[src/rtl/hs32_execute_if.sv]
`default_nettype none
// +--------------------------------------------------------------------------+
// | hs32_execute_if : L1 memory request bus from execute stage 3 to L1       |
// | Rev 1.0                                                                  |
// +--------------------------------------------------------------------------+
interface hs32_execute_if;
  logic        vld;
  logic        rdy;
  logic        we;
  logic [31:0] addr;
  logic [31:0] wdata;
  logic [3:0]  rd;

  modport master (output vld, we, addr, wdata, rd, input rdy);
  modport slave  (input vld, we, addr, wdata, rd, output rdy);
endinterface
`default_nettype wire

[src/rtl/hs32_execute.sv]
`default_nettype none
// +--------------------------------------------------------------------------+
// | hs32_execute : HS32 stage 3 - ALU, NZCV flags, writeback / L1 request    |
// | Rev 1.0   optional stall counter: HS32_EXEC_STALLCNT_EN                  |
// +--------------------------------------------------------------------------+
module hs32_execute #(
  parameter logic [3:0] RST_FLAGS = 4'b0000
) (
  input  wire         clk,
  input  wire         rst_n,
  input  wire         valid_i,
  input  wire  [81:0] data_i,
  output logic        stall_o,
  output logic [5:0]  s3_o,
  output logic [31:0] fwd_o,
  output logic [3:0]  flags_o,
  output logic        wb_vld_o,
  output logic [3:0]  wb_rd_o,
  output logic [31:0] wb_data_o,
  output logic [3:0]  rp_addr_o,
  input  wire  [31:0] rp_data_i,
  hs32_execute_if.master mem
`ifdef HS32_EXEC_STALLCNT_EN
  ,
  output logic [31:0] stall_cnt_o,
  input  wire         cnt_clr_i
`endif
);

  typedef struct packed {
    logic [1:0] opr;
    logic       neg;
    logic       sub;
    logic       cen;
    logic       fwe;
  } ctl_t;

  typedef struct packed {
    logic [31:0] d1;
    logic [31:0] d2;
    logic        we1;
    logic        we2;
    logic [3:0]  rd;
    logic        store;
    logic        xud;
    logic        isldr;
    logic        isstr;
    logic [1:0]  fwd;
    ctl_t        ctl;
  } s2pkt_t;

  s2pkt_t      pkt_q;
  logic        vld_q;
  logic [3:0]  flags_q;
  logic [3:0]  flags_d;

  logic [31:0] b;
  logic        cin;
  logic [32:0] sum;
  logic [31:0] r;
  logic        c_d;
  logic        v_d;
  logic        lsu;
  logic        go;
  logic        fire;
  logic        retire;
  logic [31:0] res;
  logic        unused_pkt;

  always_comb begin
    b       = pkt_q.ctl.neg ? ~pkt_q.d2 : pkt_q.d2;
    cin     = pkt_q.ctl.cen ? flags_q[1] : pkt_q.ctl.sub;
    sum     = {1'b0, pkt_q.d1} + {1'b0, b} + {32'd0, cin};
    r       = sum[31:0];
    c_d     = flags_q[1];
    v_d     = flags_q[0];
    case (pkt_q.ctl.opr)
      2'd0: begin
        r   = sum[31:0];
        c_d = sum[32];
        v_d = (pkt_q.d1[31] == b[31]) & (sum[31] != pkt_q.d1[31]);
      end
      2'd1:    r = pkt_q.d1 & b;
      2'd2:    r = pkt_q.d1 | b;
      default: r = pkt_q.d1 ^ b;
    endcase
    flags_d = {r[31], (r == 32'd0), c_d, v_d};
  end

  // Strobes are also masked by rst_n so a discarded op never handshakes.
  assign go     = rst_n & vld_q;
  assign lsu    = pkt_q.isldr | pkt_q.isstr;
  assign stall_o = go & lsu & ~mem.rdy;
  assign fire   = ~stall_o;
  assign retire = go & (~lsu | mem.rdy);
  assign res    = vld_q ? r : 32'd0;

  always_ff @(posedge clk) begin
    if (!rst_n) begin
      pkt_q   <= '0;
      vld_q   <= 1'b0;
      flags_q <= RST_FLAGS;
    end else begin
      if (fire) begin
        pkt_q <= data_i;
        vld_q <= valid_i;
      end
      if (retire && pkt_q.ctl.fwe) begin
        flags_q <= flags_d;
      end
    end
  end

  assign fwd_o     = res;
  assign s3_o      = {(vld_q ? pkt_q.rd : 4'd0), go, go & lsu};
  assign flags_o   = flags_q;
  assign wb_vld_o  = go & ~lsu & pkt_q.we1;
  assign wb_rd_o   = vld_q ? pkt_q.rd : 4'd0;
  assign wb_data_o = res;
  assign rp_addr_o = vld_q ? pkt_q.rd : 4'd0;

  assign mem.vld   = go & lsu;
  assign mem.we    = go & pkt_q.isstr;
  assign mem.addr  = res;
  assign mem.wdata = vld_q ? rp_data_i : 32'd0;
  assign mem.rd    = vld_q ? pkt_q.rd : 4'd0;

  assign unused_pkt = ^{pkt_q.we2, pkt_q.store, pkt_q.xud, pkt_q.fwd};

`ifdef HS32_EXEC_STALLCNT_EN
  logic [31:0] stall_cnt_q;

  always_ff @(posedge clk) begin
    if (!rst_n || cnt_clr_i) begin
      stall_cnt_q <= 32'd0;
    end else if (stall_o) begin
      stall_cnt_q <= stall_cnt_q + 32'd1;
    end
  end

  assign stall_cnt_o = stall_cnt_q;
`endif

endmodule
`default_nettype wire

[src/flat_wrapper.sv]
// flat-port wrapper written by rule: the top's interface ports become plain ports
module hs32_execute_flat 
#(
  parameter logic [3:0] RST_FLAGS = 4'b0000
)
  (clk, rst_n, valid_i, data_i, stall_o, s3_o, fwd_o, flags_o, wb_vld_o, wb_rd_o, wb_data_o, rp_addr_o, rp_data_i, mem_vld, mem_we, mem_addr, mem_wdata, mem_rd, mem_rdy);
  hs32_execute_if mem_i ();
  input  wire clk;
  input  wire rst_n;
  input  wire valid_i;
  input  wire  [81:0] data_i;
  output logic stall_o;
  output logic [5:0] s3_o;
  output logic [31:0] fwd_o;
  output logic [3:0] flags_o;
  output logic wb_vld_o;
  output logic [3:0] wb_rd_o;
  output logic [31:0] wb_data_o;
  output logic [3:0] rp_addr_o;
  input  wire  [31:0] rp_data_i;
  output wire logic [$bits(mem_i.vld)-1:0] mem_vld;
  output wire logic [$bits(mem_i.we)-1:0] mem_we;
  output wire logic [$bits(mem_i.addr)-1:0] mem_addr;
  output wire logic [$bits(mem_i.wdata)-1:0] mem_wdata;
  output wire logic [$bits(mem_i.rd)-1:0] mem_rd;
  input wire logic [$bits(mem_i.rdy)-1:0] mem_rdy;
  assign mem_vld = mem_i.vld;
  assign mem_we = mem_i.we;
  assign mem_addr = mem_i.addr;
  assign mem_wdata = mem_i.wdata;
  assign mem_rd = mem_i.rd;
  assign mem_i.rdy = mem_rdy;
  hs32_execute #(.RST_FLAGS(RST_FLAGS)) u_core (.clk(clk), .rst_n(rst_n), .valid_i(valid_i), .data_i(data_i), .stall_o(stall_o), .s3_o(s3_o), .fwd_o(fwd_o), .flags_o(flags_o), .wb_vld_o(wb_vld_o), .wb_rd_o(wb_rd_o), .wb_data_o(wb_data_o), .rp_addr_o(rp_addr_o), .rp_data_i(rp_data_i), .mem(mem_i));
endmodule
[config.mk]
export PLATFORM = ihp-sg13g2
export DESIGN_NAME = hs32_execute_flat
export DESIGN_NICKNAME = d
export VERILOG_FILES = /design/src/rtl/hs32_execute_if.sv /design/src/rtl/hs32_execute.sv /design/src/flat_wrapper.sv
export SDC_FILE = /design/constraint.sdc
export NUM_CORES = 1
export LEC_CHECK = 0
export ABC_AREA = 1
export BUFFER_PORTS_ARGS = -buffer_cell sg13g2_buf_2
export CAP_MARGIN = 10
export CELL_PAD_IN_SITES_DETAIL_PLACEMENT = 1
export CELL_PAD_IN_SITES_GLOBAL_PLACEMENT = 2
export CORE_MARGIN = 17
export CORE_UTILIZATION = 31
export DETAILED_ROUTE_END_ITERATION = 16
export PLACE_DENSITY = 0.95
export SLEW_MARGIN = 10
export SYNTH_ARGS = -nofsm -noshare
export SYNTH_HDL_FRONTEND = slang
export SYNTH_SLANG_ARGS = --single-unit
[constraint.sdc]
create_clock -name clk -period 6.42 [get_ports clk]
set_input_delay 0.642 -clock clk [delete_from_list [all_inputs] [get_ports clk]]
set_output_delay 0.642 -clock clk [all_outputs]
set_load 0.01 [all_outputs]
# Yosys cells after proc, flatten, opt, wreduce, memory -nomap -nowiden
# Cells that the tools add are included.
# totals
elab_cells,46
register_bits,82
input_bits,118
output_inout_bits,154
# classes
muxes,6
n_addsub,2
n_reduce_logical,4
bitwise,16
eq_ne,4
# ops
op,n
$mux 32,3
$pmux 32 s3,1
$add 32x32->33,1
$add 33x1->33,1
$and 32x32->32,1
$logic_not 32->1,1
$not 32->32,1
$or 32x32->32,1
$xor 32x32->32,1
$and 1x1->1,8
$mux 4,1
$eq 2x1->1 const B,1
$eq 2x2->1 const B,1
$logic_not 2->1,1
$not 1->1,2
$or 1x1->1,2
$reduce_and 2->1,1
$eq 1x1->1,1
$logic_and 1x1->1,1
$mux 1,1
$ne 1x1->1,1

# Logic depth before layout (Yosys ltp)
# Gate-level depths: netlist (run 1).
# logic_depth
word_depth,6
ltp_mapped,41
mapped_depth_nobuf,40

# Worst setup path after synthesis (run 1)
# OpenSTA, ideal clock, no wires.
# synth_path
path_type,reg-to-output
startpoint,register u_core.pkt_q[3] in the netlist's numbering
endpoint,output mem_addr[31]
stages_incl_launch_ff,36
setup_slack_ns,2.905
n_path_buf,2
required_ns,5.778
arrival_time_ns,2.873
path_cell_list,dfrbpq_1 buf_16 xnor2_1 xnor2_1 nor2b_2 nor2b_2 nand2_2 nand3_1 nand3_1 nand3_1 nand2_2 nand3_1 nand2_2 nand3_1 nand2_2 nand3_1 nand2_2 nand3_1 nand2_2 nand3_1 nand2_2 nand3_1 nand2_2 nand3_1 nand2_2 nand4_1 nand2_2 nand2_2 nand2_2 nand3_1 nand3_1 nand2_1 nor2b_2 nor2b_2 nor2_1 buf_1
# synth_via
elab_chain_cells,5
word_cells_on_any_way,8
cone_classes,2 x add/sub; 3 x mux; 3 x bitwise
# synth_lines
item,line,rtl
"start, declared",hs32_execute.sv:52,s2pkt_t pkt_q;
"start signal, assigned",hs32_execute.sv:105,pkt_q <= data_i;
$mux 32 (*),hs32_execute.sv:71,b = pkt_q.ctl.neg ? ~pkt_q.d2 : pkt_q.d2;
$add 32x32->33,hs32_execute.sv:73,"sum = {1'b0, pkt_q.d1} + {1'b0, b} + {32'd0, cin};"
$add 33x1->33,hs32_execute.sv:73,
$pmux 32 s3 (*),hs32_execute.sv:77,case (pkt_q.ctl.opr)
$mux 32 (*),hs32_execute.sv:96,assign res = vld_q ? r : 32'd0;
"end, declared",flat_wrapper.sv:23,output wire logic [$bits(mem_i.addr)-1:0] mem_addr;
# Mark *: on every way between the ends. The rest lies on a longest branch, timed or not.

# Final worst setup path (run 1)
# layout_path
startpoint,register u_core.pkt_q[3] in the netlist's numbering
endpoint,output fwd_o[31]
# layout_via
elab_chain_cells,5
word_cells_on_any_way,8
cone_classes,2 x add/sub; 3 x mux; 3 x bitwise
# layout_lines
item,line,rtl
$mux 32 (*),hs32_execute.sv:71,
$add 32x32->33,hs32_execute.sv:73,
$add 33x1->33,hs32_execute.sv:73,
$pmux 32 s3 (*),hs32_execute.sv:77,
$mux 32 (*),hs32_execute.sv:96,
"end, declared",flat_wrapper.sv:14,output logic [31:0] fwd_o;
# Marked as above.

==> metrics.yaml, run 1 <==
status: "complete, but fails checks"
violations: "fanout limit"
tightest_slew_ps: 348
drv_fanout: 1
utilization_pct: 40.0
dr.pass1.iters: 4
p_clk_share_pct: 34.8
pwr-share-comb_pct: 20.0
drtIter0Drc: 233
cts_buffers: 17
grt_pass1_wl_mm: 52.6
crit_arrival_ps: 4040
ys_warn_count: 1
grt_util_all_layers_pct: 8.12
period_minus_slack_ps: 4680
p_seq_share_pct: 45.2
critPathMaxStageDelay_ps: 310
cts_sinks: 82
placed_cells: 1411
antenna_found_initial: 0
path_common_cell: "nand2_2"
synth_top_area_share_pct: 32.1
grt_remaining_overflow: 0
root_buffer: "buf_8"
start_util_pct: 31.8
nets: 1548
synth-xor-area-share_pct: 4.41
stdcell_count: 1442
ys_seq_elements: 82
critical_path_required_ps: 5780
vias_per_cell: 5.09
area_growth_pct: 25.9
ctsResizeCount: 0
metal4_wirelength_um: 274
final_common_cell: "buf_2"
maxCapViolations: 0
antenna-diode-count: 0
syn_area_per_cell_um2: 11.1
ys_types: 31
cpLargestDelayFamily: "simple AND/OR/NAND/NOR gates"
cellPowerDensity_nw_per_um2: 103
drive_above_1_share_pct: 21.8
yosysSeqAreaShare_pct: 32.1
synth_area_leaders: "dfrbpq_1 32%, o21ai_1 9.6%, a21oi_1 8.9%"
hold_violations: 0
ioPinCount: 272
core_um2: 39300
total_power_mw: 1.62
gp_congestion: 0.562
slowest_stage: "dfrbpq_1"
post-place-ws_ps: 2030
p_leak_nw: 1390
synthMuxAreaShare_pct: 0
path_class: "flip-flop to output port"
rows: 52
finClkSkew_ps: 7.49
relSlewSlack_pct: 86.1
antenna_left: 0
clk_pin_slew_ps: 30
synthesis.area_um2: 12500
numPortBuffers: 266
cts_hold_buf: 0
nFillCells: 3127
dp_hpwl_mm: 29.5
grt_pass1_vias: 7906
synth_ff_type: "dfrbpq_1"
finalMaxSlewViolations: 0
nWellTaps: 0
setup_slack_ps: 1740
rsz0062_at_grt: "false"
die_h_um: 235
p_sw_share_pct: 24.2
cts_tree: "done"
synth_simple_gate_area_share_pct: 26.7
grt_max_degree: 17
worstSetupEndpointType: "output port"
startpoint_type: "flip-flop"
clk_latency_ps: 300
dr_wl_metal3_mm: 15.6
hold_class: "flip-flop to flip-flop"
final.period_utilization_pct: 72.9
die_w_um: 235
final_cell_mix: "266 x buf_2, 206 x inv_1, 153 x nand2_1"
power.internal_mw: 1.22
synthCells: 1128
dr_total_vias: 7343
clockBufferDepth: 2
setup_tns_ps: 0
synth_comb_area_leader: "simple AND/OR/NAND/NOR gates"
cp_max_fo: 8
setup_viol: 0
synth_compound_area_share_pct: 19.7
synth_top_cell_by_area: "dfrbpq_1"
drc: 0
htreeDepth: 4
wl_mm: 34.4
wl_metal2_mm: 18.5
postCtsSetupBuffers: 0
switchingPower_mw: 0.392
dieArea_um2: 55200
irDropWorstVdd_mv: 3.40
clock.fmax_mhz: 214
wl_per_cell_um: 23.9
critPathBufInv: 2
-- power groups by stage --
| stage | Combinational, mW | Clock (mW) | Sequential, mW |
|---|---|---|---|
| after CTS | 0.326 | 0.576 | 0.732 |
| after global routing | 0.365 | 0.595 | 0.734 |
| after detailed placement | 0.324 | 0 | 0.737 |
| final | 0.323 | 0.563 | 0.732 |
| after global placement | 0.314 | 0 | 0.737 |
| after floorplan | 0.217 | 0 | 0.733 |
-- tightest hold or removal path, stage by stage (launching register included) --
cell and delay (ps):
dfrbpq_1 180, inv_1 30, a21oi_1 50
-- final timing paths --
kind / end / from / slack, ps / depth (start not counted)
hold / removal: u_core.pkt_q[14] / u_core.pkt_q[14] / 290 / 2
hold reg to reg: u_core.pkt_q[14] / u_core.pkt_q[14] / 290 / 2
setup / recovery: fwd_o[31] / u_core.pkt_q[3] / 1740 / 35
setup reg to reg: u_core.flags_o[2] / u_core.pkt_q[3] / 2550 / 39
-- metrics by stage --
stage | instance area (um^2) | hold slack [ps]
4_1_cts | 15700 | 294
5_1_grt | 15700 | 312
6_report | 15700 | 291
2_1_floorplan | 13100 | 266
3_5_place_dp | 14900 | 285
3_3_place_gp | 14900 | 276
-- synth_stat cells, drive strengths merged, types with 4 or more instances --
master,number
nor2b,20
xnor2,6
dfrbpq,82
a22oi,4
nand2,177
o21ai,133
inv,193
buf,132
and2,20
nor2,130
a21oi,125
nor3,6
xor2,32
nand3,50
-- sequential cells by signal, indices dropped and copies added, names as in the netlist --
signal / cells
u_core.pkt_q: 77
u_core.flags_o: 4
u_core.vld_q: 1
-- layer usage --
| metal | track usage (%) | part of all wire (%) |
|---|---|---|
| Metal2 | 19.6 | 54 |
| Metal5 | 0 | 0 |
| Metal4 | 0.0472 | 0.80 |
| Metal3 | 13.5 | 45 |
-- logic make-up after synthesis --
family	count (synthesis)
flip-flops	82
XOR/XNOR	38
AO/OA/AOI/OAI	267
AND/OR/NAND/NOR	415
other	1
buffers and inverters	325
-- final cells by class --
class                      count  area (um^2)  share of cell area (%)
inverter                     193         1050                    6.68
tie                           82          595                    3.78
clock inverter                14         76.2                   0.484
multi-input combinational    720         6350                    40.3
sequential                    82         4020                    25.5
timing repair buffer         334         2910                    18.5
clock buffer                  17          749                    4.76
Note: power is estimated with default switching activity, not from simulation.
==> run 2: changes to the inputs <==
--- a/config.mk
+++ b/config.mk
@@ -5,15 +5,15 @@
 export SDC_FILE = /design/constraint.sdc
 export NUM_CORES = 1
 export LEC_CHECK = 0
-export ABC_AREA = 1
+export ABC_AREA = 0
 export BUFFER_PORTS_ARGS = -buffer_cell sg13g2_buf_2
 export CAP_MARGIN = 10
 export CELL_PAD_IN_SITES_DETAIL_PLACEMENT = 1
 export CELL_PAD_IN_SITES_GLOBAL_PLACEMENT = 2
 export CORE_MARGIN = 17
-export CORE_UTILIZATION = 31
+export CORE_UTILIZATION = 33
 export DETAILED_ROUTE_END_ITERATION = 16
-export PLACE_DENSITY = 0.95
+export PLACE_DENSITY = 0.92
 export SLEW_MARGIN = 10
 export SYNTH_ARGS = -nofsm -noshare
 export SYNTH_HDL_FRONTEND = slang
==> constraint.sdc (replaced) <==
create_clock -name clk -period 4.6 [get_ports clk]
set_input_delay 0.46 -clock clk [delete_from_list [all_inputs] [get_ports clk]]
set_output_delay 0.46 -clock clk [all_outputs]
set_load 0.01 [all_outputs]
==> metrics.yaml, run 2 <==
status: "complete, but fails checks"  # unchanged
violations: "fanout limit"  # unchanged
largest_reg_flops: 77  # unchanged
dr_total_vias: 10300  # was 7,343
yosysSeqAreaShare_pct: 22.8  # was 32.1%
grt_pass1_vias: 10700  # was 7,906
die_w_um: 265  # was 235 um
cts_buffers: 17  # unchanged
final_common_cell: "buf_2"  # unchanged
synth_area_leaders: "dfrbpq_1 23%, mux2_1 10%, buf_1 8.3%"  # was dfrbpq_1 32%, o21ai_1 9.6%, a21oi_1 8.9%
start_util_pct: 33.7  # was 31.8%
finalMaxSlewViolations: 0  # unchanged
rsz0062_at_grt: "false"  # unchanged
wl_mm: 50.5  # was 34.4 mm
antenna_found_initial: 0  # unchanged
nets: 1833  # was 1,548
numPortBuffers: 266  # unchanged
wl_per_cell_um: 29.2  # was 23.9 um
dr.pass1.iters: 5  # was 4
setup_tns_ps: 0  # unchanged
clockBufferDepth: 2  # unchanged
synthesis.area_um2: 17600  # was 12,500 um^2
relSlewSlack_pct: 74.7  # was 86.1%
hold_violations: 0  # unchanged
startpoint: "u_core.pkt_q[3]"  # unchanged
nWellTaps: 0  # unchanged
synth_ff_type: "dfrbpq_1"  # unchanged
worstHoldStart: "valid_i"  # was u_core.pkt_q[14]
dieArea_um2: 70200  # was 55,200 um^2
nFillCells: 4005  # was 3,127
antenna_left: 0  # unchanged
final_cell_mix: "269 x buf_2, 160 x and2_1, 123 x buf_1"  # was 266 x buf_2, 206 x inv_1, 153 x nand2_1
drtIter0Drc: 653  # was 233
grt_remaining_overflow: 0  # unchanged
yosysMostFrequentCell: "buf_1"  # was inv_1
setup_slack_ps: 425  # was 1740 ps
grt_util_all_layers_pct: 9.22  # was 8.12%
drive_above_1_share_pct: 17.0  # was 21.8%
cts_tree: "done"  # unchanged
dp_hpwl_mm: 42.0  # was 29.5 mm
ys_top_cells_by_count: "202 x buf_1, 160 x and2_1, 107 x nand2_1, 106 x nor2_1"  # was 192 x inv_1, 153 x nand2_1, 133 x o21ai_1, 130 x nor2_1, 124 x buf_1
setup_viol: 0  # unchanged
ys_warn_count: 1  # unchanged
final.period_utilization_pct: 90.8
antenna-diode-count: 0  # unchanged
largest_register: "u_core.pkt_q"  # unchanged
cellPowerDensity_nw_per_um2: 122  # was 103 nW/um^2
drv_fanout: 1  # unchanged
worstSetupEndpointType: "output port"  # unchanged
area_growth_pct: 17.1  # was 25.9%
synth_top_cell_by_area: "dfrbpq_1"  # unchanged
root_buffer: "buf_8"  # unchanged
critical_path_required_ps: 4140  # was 5780 ps
holdWs_ps: 340  # was 291 ps
vias_per_cell: 5.95  # was 5.09
synthCells: 1445  # was 1,128
ys_types: 37  # was 31
irDropWorstVdd_mv: 3.29  # was 3.40 mV
die_h_um: 265  # was 235 um
crit_arrival_ps: 3710  # was 4040 ps
clk_pin_slew_ps: 30  # about the same
clk_latency_ps: 320  # was 300 ps
gp_congestion: 0.626  # was 0.562
ys_seq_elements: 82  # unchanged
post-place-ws_ps: 811  # was 2030 ps
grt_pass1_wl_mm: 75.8  # was 52.6 mm
grt_max_degree: 17  # unchanged
path_class: "flip-flop to output port"  # unchanged
metal4_wirelength_mm: 1.19  # was 274 um
tightest_slew_ps: 635  # was 348 ps
utilization_pct: 39.4  # was 40.0%
finClkSkew_ps: 23.8  # was 7.49 ps
clock.fmax_mhz: 240
period_minus_slack_ps: 4170
drc: 0  # unchanged
maxCapViolations: 0  # unchanged
cts_sinks: 82  # unchanged
p_leak_nw: 1900  # was 1390 nW
core_um2: 52300  # was 39,300 um^2
syn_area_per_cell_um2: 12.2  # was 11.1 um^2
r2r_start: "u_core.pkt_q[3]"  # unchanged
ioPinCount: 272  # unchanged
hold_class: "input port to flip-flop"  # was flip-flop to flip-flop
wl_metal2_mm: 26.2  # was 18.5 mm
rows: 60  # was 52
synth_top_area_share_pct: 22.8  # was 32.1%
startpoint_type: "flip-flop"  # unchanged
htreeDepth: 4  # unchanged
cp_max_fo: 8  # unchanged
dr_wl_metal3_mm: 23.1  # was 15.6 mm
[run 2: final cells by class]
cell class                      count  area, um^2  share of cell area [%]
Tie cell                           82         595                    2.89
Sequential cell                    82        4020                    19.5
Clock buffer                       17         749                    3.64
Multi-Input combinational cell   1097       11600                    56.3
Clock inverter                     14        76.2                   0.370
Inverter                           43         234                    1.14
Timing Repair Buffer              392        3330                    16.2
[run 2: kinds of logic after synthesis]
logic type      after synthesis  synth area share, %
flops                        82                 22.8
mux                         105                 11.6
other cells                   1               0.0412
xor+xnor                     57                 4.70
compound gates              282                 16.7
simple gates                653                 33.0
buf+inv                     265                 11.2
[run 2: final timing paths]
check                                         end  slack, ps  cells after the start
worst max-delay path                    fwd_o[31]        430                     18
worst max register to register  u_core.flags_o[2]       1010                     18
worst min-delay path                 u_core.vld_q        340                      2
worst min register to register    u_core.pkt_q[8]        350                      2
[run 2: repair_timing]
action                                  4_1_cts  5_1_grt
gates resized for setup                       0        1
setup buffers                                 0        0
endpoints found under the setup margin        0        3
hold buffers                                  0        0
[run 2: routing by layer]
metal   share of wire, %  track usage, %
Metal2                52            22.3
Metal4               2.4           0.110
Metal5                 0               0
Metal3                46            15.2
[run 2: worst max-delay path: stages, from the launching register on]
cell and delay [ps]:
dfrbpq_1 300, buf_2 180, buf_1 160, buf_1 220, buf_1 180, xor2_1 170, nand2_1 110, nand3_1 180
a221oi_1 300, a22oi_1 170, or3_1 220, and3_1 140, or3_2 210, o21ai_1 130, a221oi_1 180, mux4_1 230
nor2b_2 80, and2_1 140, buf_2 110
[run 2: metrics by stage]
stage	instance area [um^2]	cells	total power, mW
after detailed placement	19800	1696	1.71
after global placement	19800	1696	1.68
after CTS	20600	1727	2.52
after global routing	20600	1727	2.63
final	20600	1727	2.51
after floorplan	18200	1526	1.51
[run 2: report_power, final]
group / switching, mW / internal (mW) / total (mW)
Combinational: 0.380 / 0.287 / 0.667
Clock: 0.271 / 0.531 / 0.803
Sequential: 0.0354 / 1.00 / 1.04
==> run 3: changes to the inputs <==
--- a/config.mk
+++ b/config.mk
@@ -6,14 +6,14 @@
 export NUM_CORES = 1
 export LEC_CHECK = 0
 export ABC_AREA = 0
-export BUFFER_PORTS_ARGS = -buffer_cell sg13g2_buf_2
 export CAP_MARGIN = 10
 export CELL_PAD_IN_SITES_DETAIL_PLACEMENT = 1
 export CELL_PAD_IN_SITES_GLOBAL_PLACEMENT = 2
 export CORE_MARGIN = 17
-export CORE_UTILIZATION = 33
+export CORE_UTILIZATION = 39
 export DETAILED_ROUTE_END_ITERATION = 16
-export PLACE_DENSITY = 0.92
+export DONT_BUFFER_PORTS = 1
+export PLACE_DENSITY = 0.93
 export SLEW_MARGIN = 10
 export SYNTH_ARGS = -nofsm -noshare
 export SYNTH_HDL_FRONTEND = slang
==> metrics.yaml, run 3 (synthesis results as in run 2) <==
path_cells: "buf_1, buf_1, buf_1, nand4_1, a221oi_1, and4_1, a221oi_1, a21o_2, a221oi_1, or3_2, o21ai_1, a221oi_1, mux4_1, nor2b_2, and2_1"  # was buf_2, buf_1, buf_1, buf_1, xor2_1, nand2_1, nand3_1, a221oi_1, a22oi_1, or3_1, and3_1, or3_2, o21ai_1, a221oi_1, mux4_1, nor2b_2, and2_1, buf_2
cellPowerDensity_nw_per_um2: 133  # was 122 nW/um^2
vias_per_cell: 6.52  # was 5.95
grt_util_all_layers_pct: 9.60  # was 9.22%
dp_hpwl_mm: 35.9  # was 42.0 mm
grt_max_degree: 84  # was 17
drc: 0  # unchanged
final_common_cell: "and2_1"  # was buf_2
holdWs_ps: 239  # was 340 ps
numPortBuffers: 0  # was 266
tightest_slew_ps: 570  # was 635 ps
clock.fmax_mhz: 240  # about the same
switchingPower_mw: 0.652  # was 0.686 mW
cts_hold_buf: 0  # unchanged
p_leak_nw: 1560  # was 1900 nW
irDropWorstVdd_mv: 3.02  # was 3.29 mV
wl_mm: 44.7  # was 50.5 mm
area_growth_pct: 2.59  # was 17.1%
cp_max_fo: 6  # was 8
cpLargestDelayFamily: "compound AO/OA/AOI/OAI gates"  # was simple AND/OR/NAND/NOR gates
finalMaxSlewViolations: 0  # unchanged
relSlewSlack_pct: 77.3  # was 74.7%
antenna_found_initial: 0  # unchanged
final.period_utilization_pct: 90.6  # was 90.8%
wl_per_cell_um: 31.0  # was 29.2 um
post-place-ws_ps: 799  # was 811 ps
setup_viol: 0  # unchanged
p_sw_share_pct: 27.0  # was 27.3%
final_area_um2: 18100  # was 20,600 um^2
finClkSkew_ps: 24.8  # was 23.8 ps
critPathMaxStageDelay_ps: 340  # was 300 ps
antenna_left: 0  # unchanged
status: "complete, but fails checks"  # unchanged
drv_fanout: 1  # unchanged
critical_path_required_ps: 4140  # about the same
grt_pass1_vias: 9710  # was 10,700
drive_above_1_share_pct: 1.66  # was 17.0%
pwr-share-comb_pct: 23.4  # was 26.6%
hold_violations: 0  # unchanged
start_util_pct: 39.9  # was 33.7%
path_class: "flip-flop to output port"  # unchanged
violations: "fanout limit"  # unchanged
nets: 1549  # was 1,833
stdcell_count: 1443  # was 1,727
dr.pass1.iters: 5  # unchanged
cts_tree: "done"  # unchanged
largest_reg_flops: 77  # unchanged
p_clk_share_pct: 33.6  # was 32.0%
antenna-diode-count: 0  # unchanged
root_buffer: "buf_8"  # unchanged
utilization_pct: 41.0  # was 39.4%
setup_slack_ps: 432  # was 425 ps
largest_register: "u_core.pkt_q"  # unchanged
die_w_um: 246  # was 265 um
critPathBufInv: 3  # was 5
dr_total_vias: 9413  # was 10,300
crit_arrival_ps: 3710  # about the same
cts_buffers: 17  # unchanged
ctsResizeCount: 0  # unchanged
clk_latency_ps: 320  # about the same
dieArea_um2: 60800  # was 70,200 um^2
gp_congestion: 0.657  # was 0.626
nWellTaps: 0  # unchanged
placed_cells: 1412  # was 1,696
worstSetupEndpointType: "output port"  # unchanged
power.internal_mw: 1.76  # was 1.82 mW
die_h_um: 246  # was 265 um
core_um2: 44100  # was 52,300 um^2
drtIter0Drc: 546  # was 653
ioPinCount: 272  # unchanged
clockBufferDepth: 2  # unchanged
grt_pass1_wl_mm: 68.4  # was 75.8 mm
htreeDepth: 4  # unchanged
final_cell_mix: "160 x and2_1, 108 x buf_1, 107 x nand2_1"  # was 269 x buf_2, 160 x and2_1, 123 x buf_1
slowest_stage: "a221oi_1"  # was dfrbpq_1
grt_remaining_overflow: 0  # unchanged
rsz0062_at_grt: "false"  # unchanged
startpoint_type: "flip-flop"  # unchanged
postCtsSetupBuffers: 0  # unchanged
total_power_mw: 2.41  # was 2.51 mW
path_common_cell: "a221oi_1"  # was buf_1
hold_class: "input port to flip-flop"  # unchanged
rows: 55  # was 60
setup_tns_ps: 0  # unchanged
maxCapViolations: 0  # unchanged
cts_sinks: 82  # unchanged
period_minus_slack_ps: 4170  # about the same
place_area_um2: 17200  # was 19,800 um^2
clk_pin_slew_ps: 30  # about the same
p_seq_share_pct: 43.1  # was 41.4%
run 3: cell types whose count changed in the layout (fill, tap and decap cells not counted):
cell | before | now
buf_2 | 269 | 0
buf_1 | 123 | 108
run 3: final timing paths:
path,start,end,slack [ps],cells past startpoint
max,u_core.pkt_q[3],wb_data_o[31],430,15
min,rst_n,u_core.pkt_q[27],240,1
max reg2reg,u_core.pkt_q[3],u_core.flags_o[2],1100,18
min reg2reg,u_core.pkt_q[8],u_core.pkt_q[8],350,2
run 3: layout make-up:
class	instances	area [um^2]
Sequential cell	82	4020
Tie cell	82	595
Clock inverter	14	76.2
Fill cell	3292	26000
Timing Repair Buffer	108	784
Clock buffer	17	749
Multi-Input combinational cell	1097	11600
Inverter	43	234
run 3: power by group through the flow:
stage / combinational (mW) / clock (mW) / sequential (mW)
finish: 0.563 / 0.808 / 1.04
global route: 0.624 / 0.864 / 1.04
CTS: 0.559 / 0.827 / 1.04
detailed placement: 0.555 / 0 / 1.05
global placement: 0.538 / 0 / 1.04
floorplan: 0.489 / 0 / 1.02
run 3: worst reg2reg max path: stages, from the launching register on:
cell      delay (ps)
dfrbpq_1         250
buf_1            210
buf_1            210
buf_1            190
buf_1            180
xor2_1           220
nand2_1          170
nor2b_1          110
nor3_1            90
a21oi_1           60
nor3_1           140
a221oi_1         150
or4_1            240
nor4_1           240
nand4_1          180
or4_1            230
or4_1            290
nor3_2           110
a21o_1           110
run 3: metal layers:
| layer | wire, um | global-route usage (%) |
|---|---|---|
| Metal2 | 21600 | 22.5 |
| Metal3 | 21300 | 16.1 |
| Metal4 | 1780 | 0.578 |
| Metal5 | 0 | 0 |
